<file path="src/rtl/mc_ctrl_fsm.sv">
// mc_ctrl_fsm: multi-cycle MIPS-subset control FSM, 3-5 cycles per instruction plus memory wait cycles; mem_req held until mem_ready.
// Defining MC_CTRL_TRAP_EN adds a one-cycle TRAP state for undefined ops and add/sub/addi overflow.
module mc_ctrl_fsm #(
    parameter int MEM_TIMEOUT = 0
) (
    input  logic       clk,
    input  logic       rst,
    input  logic [5:0] OPcode,
    input  logic [5:0] Fun,
    input  logic       zero,
    input  logic       overflow,
    input  logic       mem_ready,
    output logic       mem_req,
    output logic       MemRW,
    output logic       IorD,
    output logic       IRWrite,
    output logic       PCWrite,
    output logic [1:0] Branch,
    output logic [2:0] ALU_Control,
    output logic       ALUSrc_B,
    output logic       RegWrite,
    output logic       RegDst,
    output logic [1:0] DatatoReg,
    output logic       Jal,
    output logic [3:0] state,
    output logic       mem_err,
    output logic       trap
);
    localparam logic [5:0] OP_R = 6'h00, OP_J = 6'h02, OP_JAL = 6'h03, OP_BEQ = 6'h04;
    localparam logic [5:0] OP_BNE = 6'h05, OP_ADDI = 6'h08, OP_SLTI = 6'h0A, OP_ANDI = 6'h0C;
    localparam logic [5:0] OP_ORI = 6'h0D, OP_LUI = 6'h0F, OP_LW = 6'h23, OP_SW = 6'h2B;
    localparam logic [5:0] F_SRL = 6'h02, F_JR = 6'h08, F_ADD = 6'h20, F_SUB = 6'h22;
    localparam logic [5:0] F_AND = 6'h24, F_OR = 6'h25, F_NOR = 6'h27, F_SLT = 6'h2A;
    localparam int CW = (MEM_TIMEOUT > 1) ? $clog2(MEM_TIMEOUT) : 1;

    typedef enum logic [3:0] {
        S_IF  = 4'h0,
        S_ID  = 4'h1,
        S_EXR = 4'h2,
        S_EXI = 4'h3,
        S_MA  = 4'h4,
        S_MR  = 4'h5,
        S_MW  = 4'h6,
        S_WB  = 4'h7,
        S_BR  = 4'h8,
        S_JMP = 4'h9,
        S_JR  = 4'hA
`ifdef MC_CTRL_TRAP_EN
        , S_TRAP = 4'hF
`endif
    } state_t;

    state_t        st;
    logic [CW-1:0] wait_cnt;
    logic          drop;
    logic          err_q;
    logic          r_alu, i_alu, is_r, arith, ovf_kill, mem_wait, expire;
    logic [2:0]    fun_ctl, imm_ctl;

    always_comb begin
        r_alu   = 1'b1;
        fun_ctl = 3'b010;
        case (Fun)
            F_ADD:   fun_ctl = 3'b010;
            F_SUB:   fun_ctl = 3'b110;
            F_AND:   fun_ctl = 3'b000;
            F_OR:    fun_ctl = 3'b001;
            F_NOR:   fun_ctl = 3'b100;
            F_SLT:   fun_ctl = 3'b111;
            F_SRL:   fun_ctl = 3'b101;
            default: r_alu   = 1'b0;
        endcase
        i_alu   = 1'b1;
        imm_ctl = 3'b010;
        case (OPcode)
            OP_ADDI: imm_ctl = 3'b010;
            OP_ANDI: imm_ctl = 3'b000;
            OP_ORI:  imm_ctl = 3'b001;
            OP_SLTI: imm_ctl = 3'b111;
            default: i_alu   = 1'b0;
        endcase
    end

    assign is_r     = (OPcode == OP_R);
    assign arith    = (is_r && (Fun == F_ADD || Fun == F_SUB)) || (OPcode == OP_ADDI);
    assign ovf_kill = arith && overflow;
    // The cycle after a timeout is spent idle in IF so mem_req visibly drops.
    assign mem_wait = (st == S_IF && !drop) || st == S_MR || st == S_MW;
    assign expire   = (MEM_TIMEOUT > 0) && mem_wait && !mem_ready &&
                      (wait_cnt == CW'(MEM_TIMEOUT - 1));

    always_ff @(posedge clk) begin
        if (rst) begin
            st       <= S_IF;
            wait_cnt <= '0;
            drop     <= 1'b0;
            err_q    <= 1'b0;
        end else begin
            drop <= 1'b0;
            if (mem_wait && !mem_ready && !expire) wait_cnt <= wait_cnt + 1'b1;
            else                                   wait_cnt <= '0;
            if (expire) begin
                err_q <= 1'b1;
                drop  <= 1'b1;
                st    <= S_IF;
            end else begin
                case (st)
                    S_IF: if (!drop && mem_ready) st <= S_ID;
                    S_ID: begin
                        if (is_r && r_alu)              st <= S_EXR;
                        else if (is_r && Fun == F_JR)   st <= S_JR;
                        else if (i_alu)                 st <= S_EXI;
                        else begin
                            case (OPcode)
                                OP_LUI:         st <= S_WB;
                                OP_LW, OP_SW:   st <= S_MA;
                                OP_BEQ, OP_BNE: st <= S_BR;
                                OP_J, OP_JAL:   st <= S_JMP;
`ifdef MC_CTRL_TRAP_EN
                                default:        st <= S_TRAP;
`else
                                default:        st <= S_IF;
`endif
                            endcase
                        end
                    end
`ifdef MC_CTRL_TRAP_EN
                    S_EXR, S_EXI: st <= ovf_kill ? S_TRAP : S_WB;
`else
                    S_EXR, S_EXI: st <= S_WB;
`endif
                    S_MA: st <= (OPcode == OP_SW) ? S_MW : S_MR;
                    S_MR: if (mem_ready) st <= S_WB;
                    S_MW: if (mem_ready) st <= S_IF;
                    default: st <= S_IF;
                endcase
            end
        end
    end

    always_comb begin
        mem_req     = 1'b0;
        MemRW       = 1'b0;
        IorD        = 1'b0;
        IRWrite     = 1'b0;
        PCWrite     = 1'b0;
        Branch      = 2'b00;
        ALU_Control = 3'b000;
        ALUSrc_B    = 1'b0;
        RegWrite    = 1'b0;
        RegDst      = 1'b0;
        DatatoReg   = 2'b00;
        Jal         = 1'b0;
        trap        = 1'b0;
        if (!rst) begin
            case (st)
                S_IF: if (!drop) begin
                    mem_req = 1'b1;
                    IRWrite = mem_ready;
                    PCWrite = mem_ready;
                end
                S_EXR: ALU_Control = fun_ctl;
                S_EXI: begin
                    ALUSrc_B    = 1'b1;
                    ALU_Control = imm_ctl;
                end
                S_MA: begin
                    ALUSrc_B    = 1'b1;
                    ALU_Control = 3'b010;
                end
                S_MR, S_MW: begin
                    mem_req = 1'b1;
                    IorD    = 1'b1;
                    MemRW   = (st == S_MW);
                end
                S_WB: begin
                    RegWrite  = !ovf_kill;
                    RegDst    = is_r;
                    DatatoReg = (OPcode == OP_LW) ? 2'b01 : (OPcode == OP_LUI) ? 2'b10 : 2'b00;
                end
                S_BR: begin
                    ALU_Control = 3'b110;
                    PCWrite     = (OPcode == OP_BNE) ? !zero : zero;
                    Branch      = 2'b01;
                end
                S_JMP: begin
                    PCWrite = 1'b1;
                    Branch  = 2'b10;
                    if (OPcode == OP_JAL) begin
                        RegWrite  = 1'b1;
                        Jal       = 1'b1;
                        DatatoReg = 2'b11;
                    end
                end
                S_JR: begin
                    PCWrite = 1'b1;
                    Branch  = 2'b11;
                end
`ifdef MC_CTRL_TRAP_EN
                S_TRAP: trap = 1'b1;
`endif
                default: ;
            endcase
        end
    end

    assign state   = st;
    assign mem_err = err_q && !rst;
endmodule

</file>
<file path="config.mk">
export PLATFORM = asap7
export DESIGN_NAME = mc_ctrl_fsm
export DESIGN_NICKNAME = d
export VERILOG_FILES = /design/src/rtl/mc_ctrl_fsm.sv
export SDC_FILE = /design/constraint.sdc
export NUM_CORES = 1
export LEC_CHECK = 0
export BUFFER_PORTS_ARGS = -buffer_cell BUFx2_ASAP7_75t_R
export CAP_MARGIN = 20
export CORE_MARGIN = 3
export CORE_UTILIZATION = 35
export CORNER = BC
export CTS_BUF_LIST = BUFx2_ASAP7_75t_R
export CTS_CLUSTER_DIAMETER = 40
export DETAILED_ROUTE_END_ITERATION = 10
export GPL_ROUTABILITY_DRIVEN = 0
export PLACE_DENSITY = 0.62
export REMOVE_ABC_BUFFERS = 1
export SYNTH_ARGS = -nofsm -noshare
export SYNTH_HDL_FRONTEND = slang
export SYNTH_SLANG_ARGS = --single-unit
</file>
<file path="constraint.sdc">
# times in ps, capacitances in fF
create_clock -name clk -period 198 [get_ports clk]
set_input_delay 9.9 -clock clk [delete_from_list [all_inputs] [get_ports clk]]
set_output_delay 9.9 -clock clk [all_outputs]
set_load 0.5 [all_outputs]
</file>
# Word-level counts from Yosys, hierarchy flattened
# Index checks and enable logic that the tools add are counted.
# word_totals
ram_bits,0
regBits,4
memories,0
out_inout_bits,22
latch_bits,0
rom_bits,0
input_bits,17
wordCells,96
# op_classes
n_mux,42
n_eq_ne,32
div,0
n_reduce_logical,21
add_sub_neg,0
magnitude_cmp,0
bitwise,0
multipliers,0
n_shift,0
# ops
cell,count
"6-bit equality test, second input constant",8
"6-bit by 4-bit equality test with 1-bit output, second input constant",6
4-bit two-way mux,6
4-bit one-hot mux with 6 select lines,1
1-bit two-way mux,20
"6-bit by 2-bit equality test with 1-bit output, second input constant",3
3-bit one-hot mux with 6 select lines,1
"4-bit by 3-bit equality test with 1-bit output, second input constant",4
4-bit one-hot mux with 4 select lines,1
2-bit OR reduction,7
"4-bit equality test, second input constant",3
"6-bit by 3-bit equality test with 1-bit output, second input constant",2
2-bit two-way mux,6
3-bit one-hot mux with 4 select lines,1
3-bit one-hot mux with 3 select lines,1
"4-bit by 2-bit equality test with 1-bit output, second input constant",2
7-bit OR reduction,1
6-bit logical NOT,1
"2-bit inequality test, second input constant",3
2-bit one-hot mux with 3 select lines,1
"4-bit by 1-bit equality test with 1-bit output, second input constant",1
1-bit logical AND,4
4-bit logical NOT,1
2-bit one-hot mux with 2 select lines,1
other kinds (8),10

# Logic depth before layout (Yosys ltp)
# Gate-level depths: netlist of run 1.
# logic_depth
word_depth,8
depth_mapped,6
mapped_depth_nobuf,5

# Least setup slack after synthesis of run 1
# Ideal clock, no wire load.
# synth_timing
kind,flip-flop to output port
start,"register st[0], in the netlist state[0]"
end,output port ALU_Control[2]
t_arrival_ps,145.4
path_slack_ps,42.7
n_path_buf,1
required_ps,188.1
path_stages_with_launch,7
cell_sequence,DFFHQNx1 BUFx3 AND2x2 AND3x1 AND2x2 AND3x1 OA21x2
# synth_via
elab_chain_cells,3
elab_cells_between_ends,6
classes_between,eq/ne: 4; mux: 2
# synth_lines
item,line,rtl
from (decl),53,state_t st;
from (signal assigned),132,S_MA: st <= (OPcode == OP_SW) ? S_MW : S_MR;
4-bit equality test (tied with other cells),156,case (st)
3-bit one-hot mux with 4 select lines *,156,
3-bit two-way mux *,155,if (!rst) begin
to (decl),19,"output logic [2:0] ALU_Control,"
# Every way passes the cells marked *; elsewhere a longest branch is shown, timed or not.

# Final worst setup path of run 1
# layout_timing
start,"register st[2], in the netlist state[2]"
end,output port ALU_Control[0]
# The elaborated chain is that of the path after synthesis.

==> flow_summary.ini, run 1 <==
[layout]
largest_register_ffs = 4
stdcell_count = 215
synthToLayoutAreaGrowth_pct = 33.8
finish.utilization = 0.501
drive_above_1_share = 0.480
final_cell_mix = BUFx2, AND3x1, INVx1
diodes = 0
final_nets = 192
mostFrequentLayoutCell = BUFx2
design_area_um2 = 17.0
fill_cells = 200

[sta]
tightest_slew_ps = 41.5
min_period_ps = 191
fin_skew_ps = 1.15
tns_ps = 0
grt_setup_unrepaired = false
setup_violations = 0
fin_crit_sh = 0.967
maxSlewViolCount = 0
slew_headroom = 0.870
clock.fmax_mhz = 5220
final-hold-violation-count = 0

[power]
p_int_uw = 83.8
leakage_nw = 11.6
clock_power_share = 0.254
power_switching_uw = 49.5
seqPwrFrac = 0.252
p_per_area_mw_per_mm2 = 7830
combinationalPowerShare = 0.494
irDropWorstVdd_mv = 2.13
swShare = 0.371

[drt]
drtIter0Drc = 5
first_pass_iters = 3
via_per_inst = 6.50
vias = 1398
ant_nets = 0
drc = 0
wire_per_inst_um = 1.99
routed_wirelength_um = 428

[min_path]
hold_path_end = state[0]
hp-class = input port to flip-flop
hold_depth = 3
hp-start = rst

[critical_path]
required_ps = 188
critPathArrivalTime_ps = 182
end_kind = primary output
path_buf_inv = 1
path_max_fanout = 7
path_cells = AND2x2 -> AND3x1 -> AND2x2 -> AO32x1 -> AND2x2 -> BUFx2
slowest_delay_ps = 51
crit_slowest_cell = DFFHQNx2
r2r_slack_ps = 44
r2r_cells = 7
criticalPathCategory = flip-flop to primary output
cpLargestDelayFamily = simple AND/OR/NAND/NOR gates
crit_path_start_kind = flip-flop
worst_path_most_repeated_cell = AND2x2
rr_endpoint = state[1]
timing.rr.start = state[0]

[global_route]
use_m4 = 0.0235
grt_use_m3 = 0.0613
busiest_layer = M2
grt_pass1_wl_um = 644
grt_max_degree = 11
grt_pass1_vias = 1302
globalRouteOverflowTotal = 0
grtUsagem2 = 0.0662
grt_usage = 0.0337

[logic_synthesis]
synthesis.area_um2 = 12.7
yosysSeqAreaShare = 0.0916
yosysWarnings = 1
ys_types = 32
avgSynthCellArea_um2 = 0.0972
synth-seq-cells = 4
netlist_instances = 131

[run]
maxCapViolCount = 0

[clocking]
clockBufferDepth = 2
htreeDepth = 1
path_clk_slew_ps = 8
cts_tree = built
cts.sinks = 4
root_buffer = BUFx2
clk_latency_ps = 26
numCtsBuffers = 3

[placed_design]
placed_area_um2 = 16.3
dp_hpwl_um = 361
portBuffers = 36
dpl.cell_count = 206

[die]
io_pins = 39
die_area_um2 = 145
coreArea_um2 = 34.0
die_x_um = 12.0
initial_core_util = 0.375
fp-row-count = 21
fp.dieH_um = 12.0

[status]
status = finished, final reports clean
==> cell type report <==
cell class / count / area [um^2] / area share
clock buffers: 3 / 0.219 / 0.0128
inverters: 19 / 0.889 / 0.0522
multi-input cells: 100 / 10.0 / 0.589
flip-flops and latches: 4 / 1.18 / 0.0693
well taps: 42 / 1.22 / 0.0719
tie cells: 2 / 0.0875 / 0.00514
repair buffers: 45 / 3.40 / 0.199
==> worst reg2reg max path, delay by kind of cell, from the launching register on <==
| family | cells | stage delay, ps |
|---|---|---|
| buffers and inverters | 3 | 41 |
| AO/OA/AOI/OAI | 3 | 56 |
| AND/OR/NAND/NOR | 1 | 9 |
| flip-flops | 1 | 45 |
==> logic make-up after synthesis <==
| logic type | Yosys count | synth area share |
|---|---|---|
| simple gates | 67 | 0.483 |
| buf+inv | 26 | 0.117 |
| compound gates | 30 | 0.266 |
| other cells | 1 | 0.00344 |
| xor+xnor | 3 | 0.0389 |
| flops | 4 | 0.0916 |
==> per-layer routing <==
layer | vias to the layer above | part of all wire | wire [um]
M3 | 97 | 0.46 | 196
M4 | 24 | 0.14 | 60
M7 | - | 0 | 0
M5 | 0 | 0.068 | 29
M1 | 552 | - | -
M6 | 0 | 0 | 0
M2 | 725 | 0.33 | 141
==> cell usage after synthesis (all sizes together) <==
cell type	n	area share
AO221	1	0.011
NAND2	4	0.027
OA21	5	0.040
AO32	2	0.018
TIELO	1	0.0034
AND4	9	0.073
OA22	1	0.011
INV	19	0.070
OR3	5	0.034
AO33	2	0.023
OA211	3	0.027
AO22	1	0.010
OR4	4	0.032
AOI21	2	0.018
AND3	17	0.12
DFFHQN	4	0.092
BUF	7	0.047
OR5	1	0.0092
OR2	2	0.014
AO21	10	0.069
AND2	14	0.096
NOR2	9	0.062
AO211	1	0.018
XNOR2	3	0.039
OAI21	2	0.018
AND5	2	0.018
==> how the worst max path moves through the flow <==
stage,start,to,slack (ps),cells after the start
detailed placement,state[0],ALU_Control[1],28,6
global route,state[3],RegWrite,0.1,5
CTS,state[0],ALU_Control[1],2,6
floorplan,state[1],ALU_Control[1],26,5
global placement,state[0],ALU_Control[1],31,6
finish,state[2],ALU_Control[0],7,6
==> power by group through the flow <==
stage          logic, mW  clock network, mW  registers (mW)
6_report          0.0659             0.0339          0.0335
5_1_grt           0.0690             0.0355          0.0336
4_1_cts           0.0629             0.0337          0.0335
3_5_place_dp      0.0615                  0          0.0343
3_3_place_gp      0.0612                  0          0.0342
2_1_floorplan     0.0368                  0          0.0357
==> through the flow <==
stage          setup WS (ps)  power, mW  hold slack [ps]
3_5_place_dp            27.6     0.0958             21.5
5_1_grt                0.142      0.138             4.77
4_1_cts                 2.06      0.130             4.74
3_3_place_gp            31.3     0.0954             21.8
2_1_floorplan           26.2     0.0725             4.63
6_report                6.55      0.133             4.96
==> what timing repair did <==
action | in CTS | in global routing
endpoints found under the hold margin | 1 | 0
pin swaps | 0 | 1
gates resized for setup | 0 | 1
hold buffers | 1 | 0
setup buffers | 1 | 4
setup endpoints to repair | 1 | 3
No activity file was read; power rests on OpenSTA's default activity.
==> run 2: changes to the inputs <==
--- a/config.mk
+++ b/config.mk
@@ -14,6 +14,7 @@
 export CTS_CLUSTER_DIAMETER = 40
 export DETAILED_ROUTE_END_ITERATION = 10
 export GPL_ROUTABILITY_DRIVEN = 0
+export GPL_TIMING_DRIVEN = 0
 export PLACE_DENSITY = 0.62
 export REMOVE_ABC_BUFFERS = 1
 export SYNTH_ARGS = -nofsm -noshare
==> flow_summary.ini, run 2 (synthesis results as in run 1) <==
[status]
status = finished, final reports clean

[die]
coreArea_um2 = 34.0
initial_core_util = 0.375
die_area_um2 = 145
die_x_um = 12.0
fp-row-count = 21
io_pins = 39
fp.dieH_um = 12.0

[layout]
design_area_um2 = 17.1
fill_cells = 204
diodes = 0
largest_register_ffs = 4
synthToLayoutAreaGrowth_pct = 34.4
drive_above_1_share = 0.488
multi_input_area_um2 = 10.0
seq_area_um2 = 1.21
finish.utilization = 0.503
mostFrequentLayoutCell = BUFx2
final_cell_mix = BUFx2, AND3x1, INVx1
final_nets = 191

[drt]
wire_per_inst_um = 1.93
dr_wl_m3_um = 184
drc = 0
vias = 1363
ant_nets = 0
wl_m2_um = 135
routed_wirelength_um = 412
drtIter0Drc = 25
via_per_inst = 6.37
first_pass_iters = 2
wl_m4_um = 63

[power]
seqPwrFrac = 0.259
irDropWorstVdd_mv = 1.98
p_per_area_mw_per_mm2 = 7670
p_int_uw = 84.0
leakage_nw = 12.0
clock_power_share = 0.242
power_switching_uw = 47.1
combinationalPowerShare = 0.499
swShare = 0.359

[critical_path]
criticalPathCategory = flip-flop to primary output
r2r_cells = 5
path_buf_inv = 2
path_max_fanout = 4
cpLargestDelayFamily = compound AO/OA/AOI/OAI gates
critPathArrivalTime_ps = 181
end_kind = primary output
slowest_delay_ps = 47
required_ps = 188
crit_path_start_kind = flip-flop
crit_slowest_cell = DFFHQNx2
endpoint = ALU_Control[1]
rr_endpoint = state[1]
r2r_slack_ps = 43
cp.depth = 6
timing.rr.start = state[1]
worstSetupStartpoint = state[0]
path_cells = INVx3 -> AND4x1 -> AO33x2 -> AO21x1 -> OA21x2 -> BUFx2

[sta]
fin_skew_ps = 0.820
final-hold-violation-count = 0
slew_headroom = 0.869
worst_slack_ps = 7.02
setup_violations = 0
maxSlewViolCount = 0
fin_crit_sh = 0.965
clock.fmax_mhz = 5240
tightest_slew_ps = 41.8
grt_setup_unrepaired = false
min_period_ps = 191

[global_route]
grt_max_degree = 12
grt_pass1_wl_um = 617
globalRouteOverflowTotal = 0
grt_pass1_vias = 1245
grt_usage = 0.0322

[clocking]
numCtsBuffers = 3
htreeDepth = 1
clk_latency_ps = 25
cts_tree = built
root_buffer = BUFx2
path_clk_slew_ps = 7
cts.sinks = 4
clockBufferDepth = 2

[placed_design]
portBuffers = 36
dp_hpwl_um = 350
place_worst_setup_slack_ps = -1.03
placed_area_um2 = 16.0

[min_path]
hold_depth = 3
hp-class = input port to flip-flop

[run]
maxCapViolCount = 0
[run 2: cell type report]
class	count	share of cell area
clock buffer	3	0.0128
timing repair buffer	44	0.200
tie	2	0.00512
tap	42	0.0716
inverter	19	0.0529
sequential	4	0.0708
multi-input combinational	100	0.587
[run 2: worst min-delay path, cell delays in order]
cell     delay [ps]
BUFx2            10
BUFx2            15
AOI21x1           6
[run 2: power groups by stage]
stage	Sequential [mW]	Combinational [mW]	Clock [mW]
final	0.0340	0.0654	0.0317
after global routing	0.0340	0.0685	0.0343
after global placement	0.0362	0.0577	0
after CTS	0.0341	0.0621	0.0320
after floorplan	0.0357	0.0368	0
after detailed placement	0.0362	0.0581	0
[run 2: metal layers]
layer,share of wire,up-vias,track usage
M7,0,-,0
M6,0,0,0
M5,0.070,0,0.0156
M4,0.15,24,0.0243
M3,0.45,106,0.0585
M2,0.33,683,0.0606
M1,-,550,-
[run 2: metrics by stage]
| stage | hold WS (ps) | TNS [ps] | instances | power, mW |
|---|---|---|---|---|
| after floorplan | 4.63 | 0 | 125 | 0.0725 |
| after global placement | 21.0 | -1.50 | 203 | 0.0940 |
| after detailed placement | 21.0 | -1.03 | 203 | 0.0942 |
| after CTS | 7.39 | 0 | 210 | 0.128 |
| after global routing | 7.78 | 0 | 214 | 0.137 |
| final | 7.85 | 0 | 214 | 0.131 |
[run 2: worst min path at each step]
stage / end / slack, ps / start
2_1_floorplan: state[0] / 5 / rst
6_report: state[0] / 8 / rst
3_5_place_dp: state[0] / 21 / rst
3_3_place_gp: state[0] / 21 / rst
4_1_cts: state[0] / 7 / rst
5_1_grt: state[0] / 8 / rst
[run 2: timing repair]
action,in CTS,in global routing
resized for setup,3,1
hold buffers,1,0
setup buffers,3,4
hold endpoints to repair,1,0
gates cloned,0,0
pin swaps,0,1
endpoints found under the setup margin,6,3
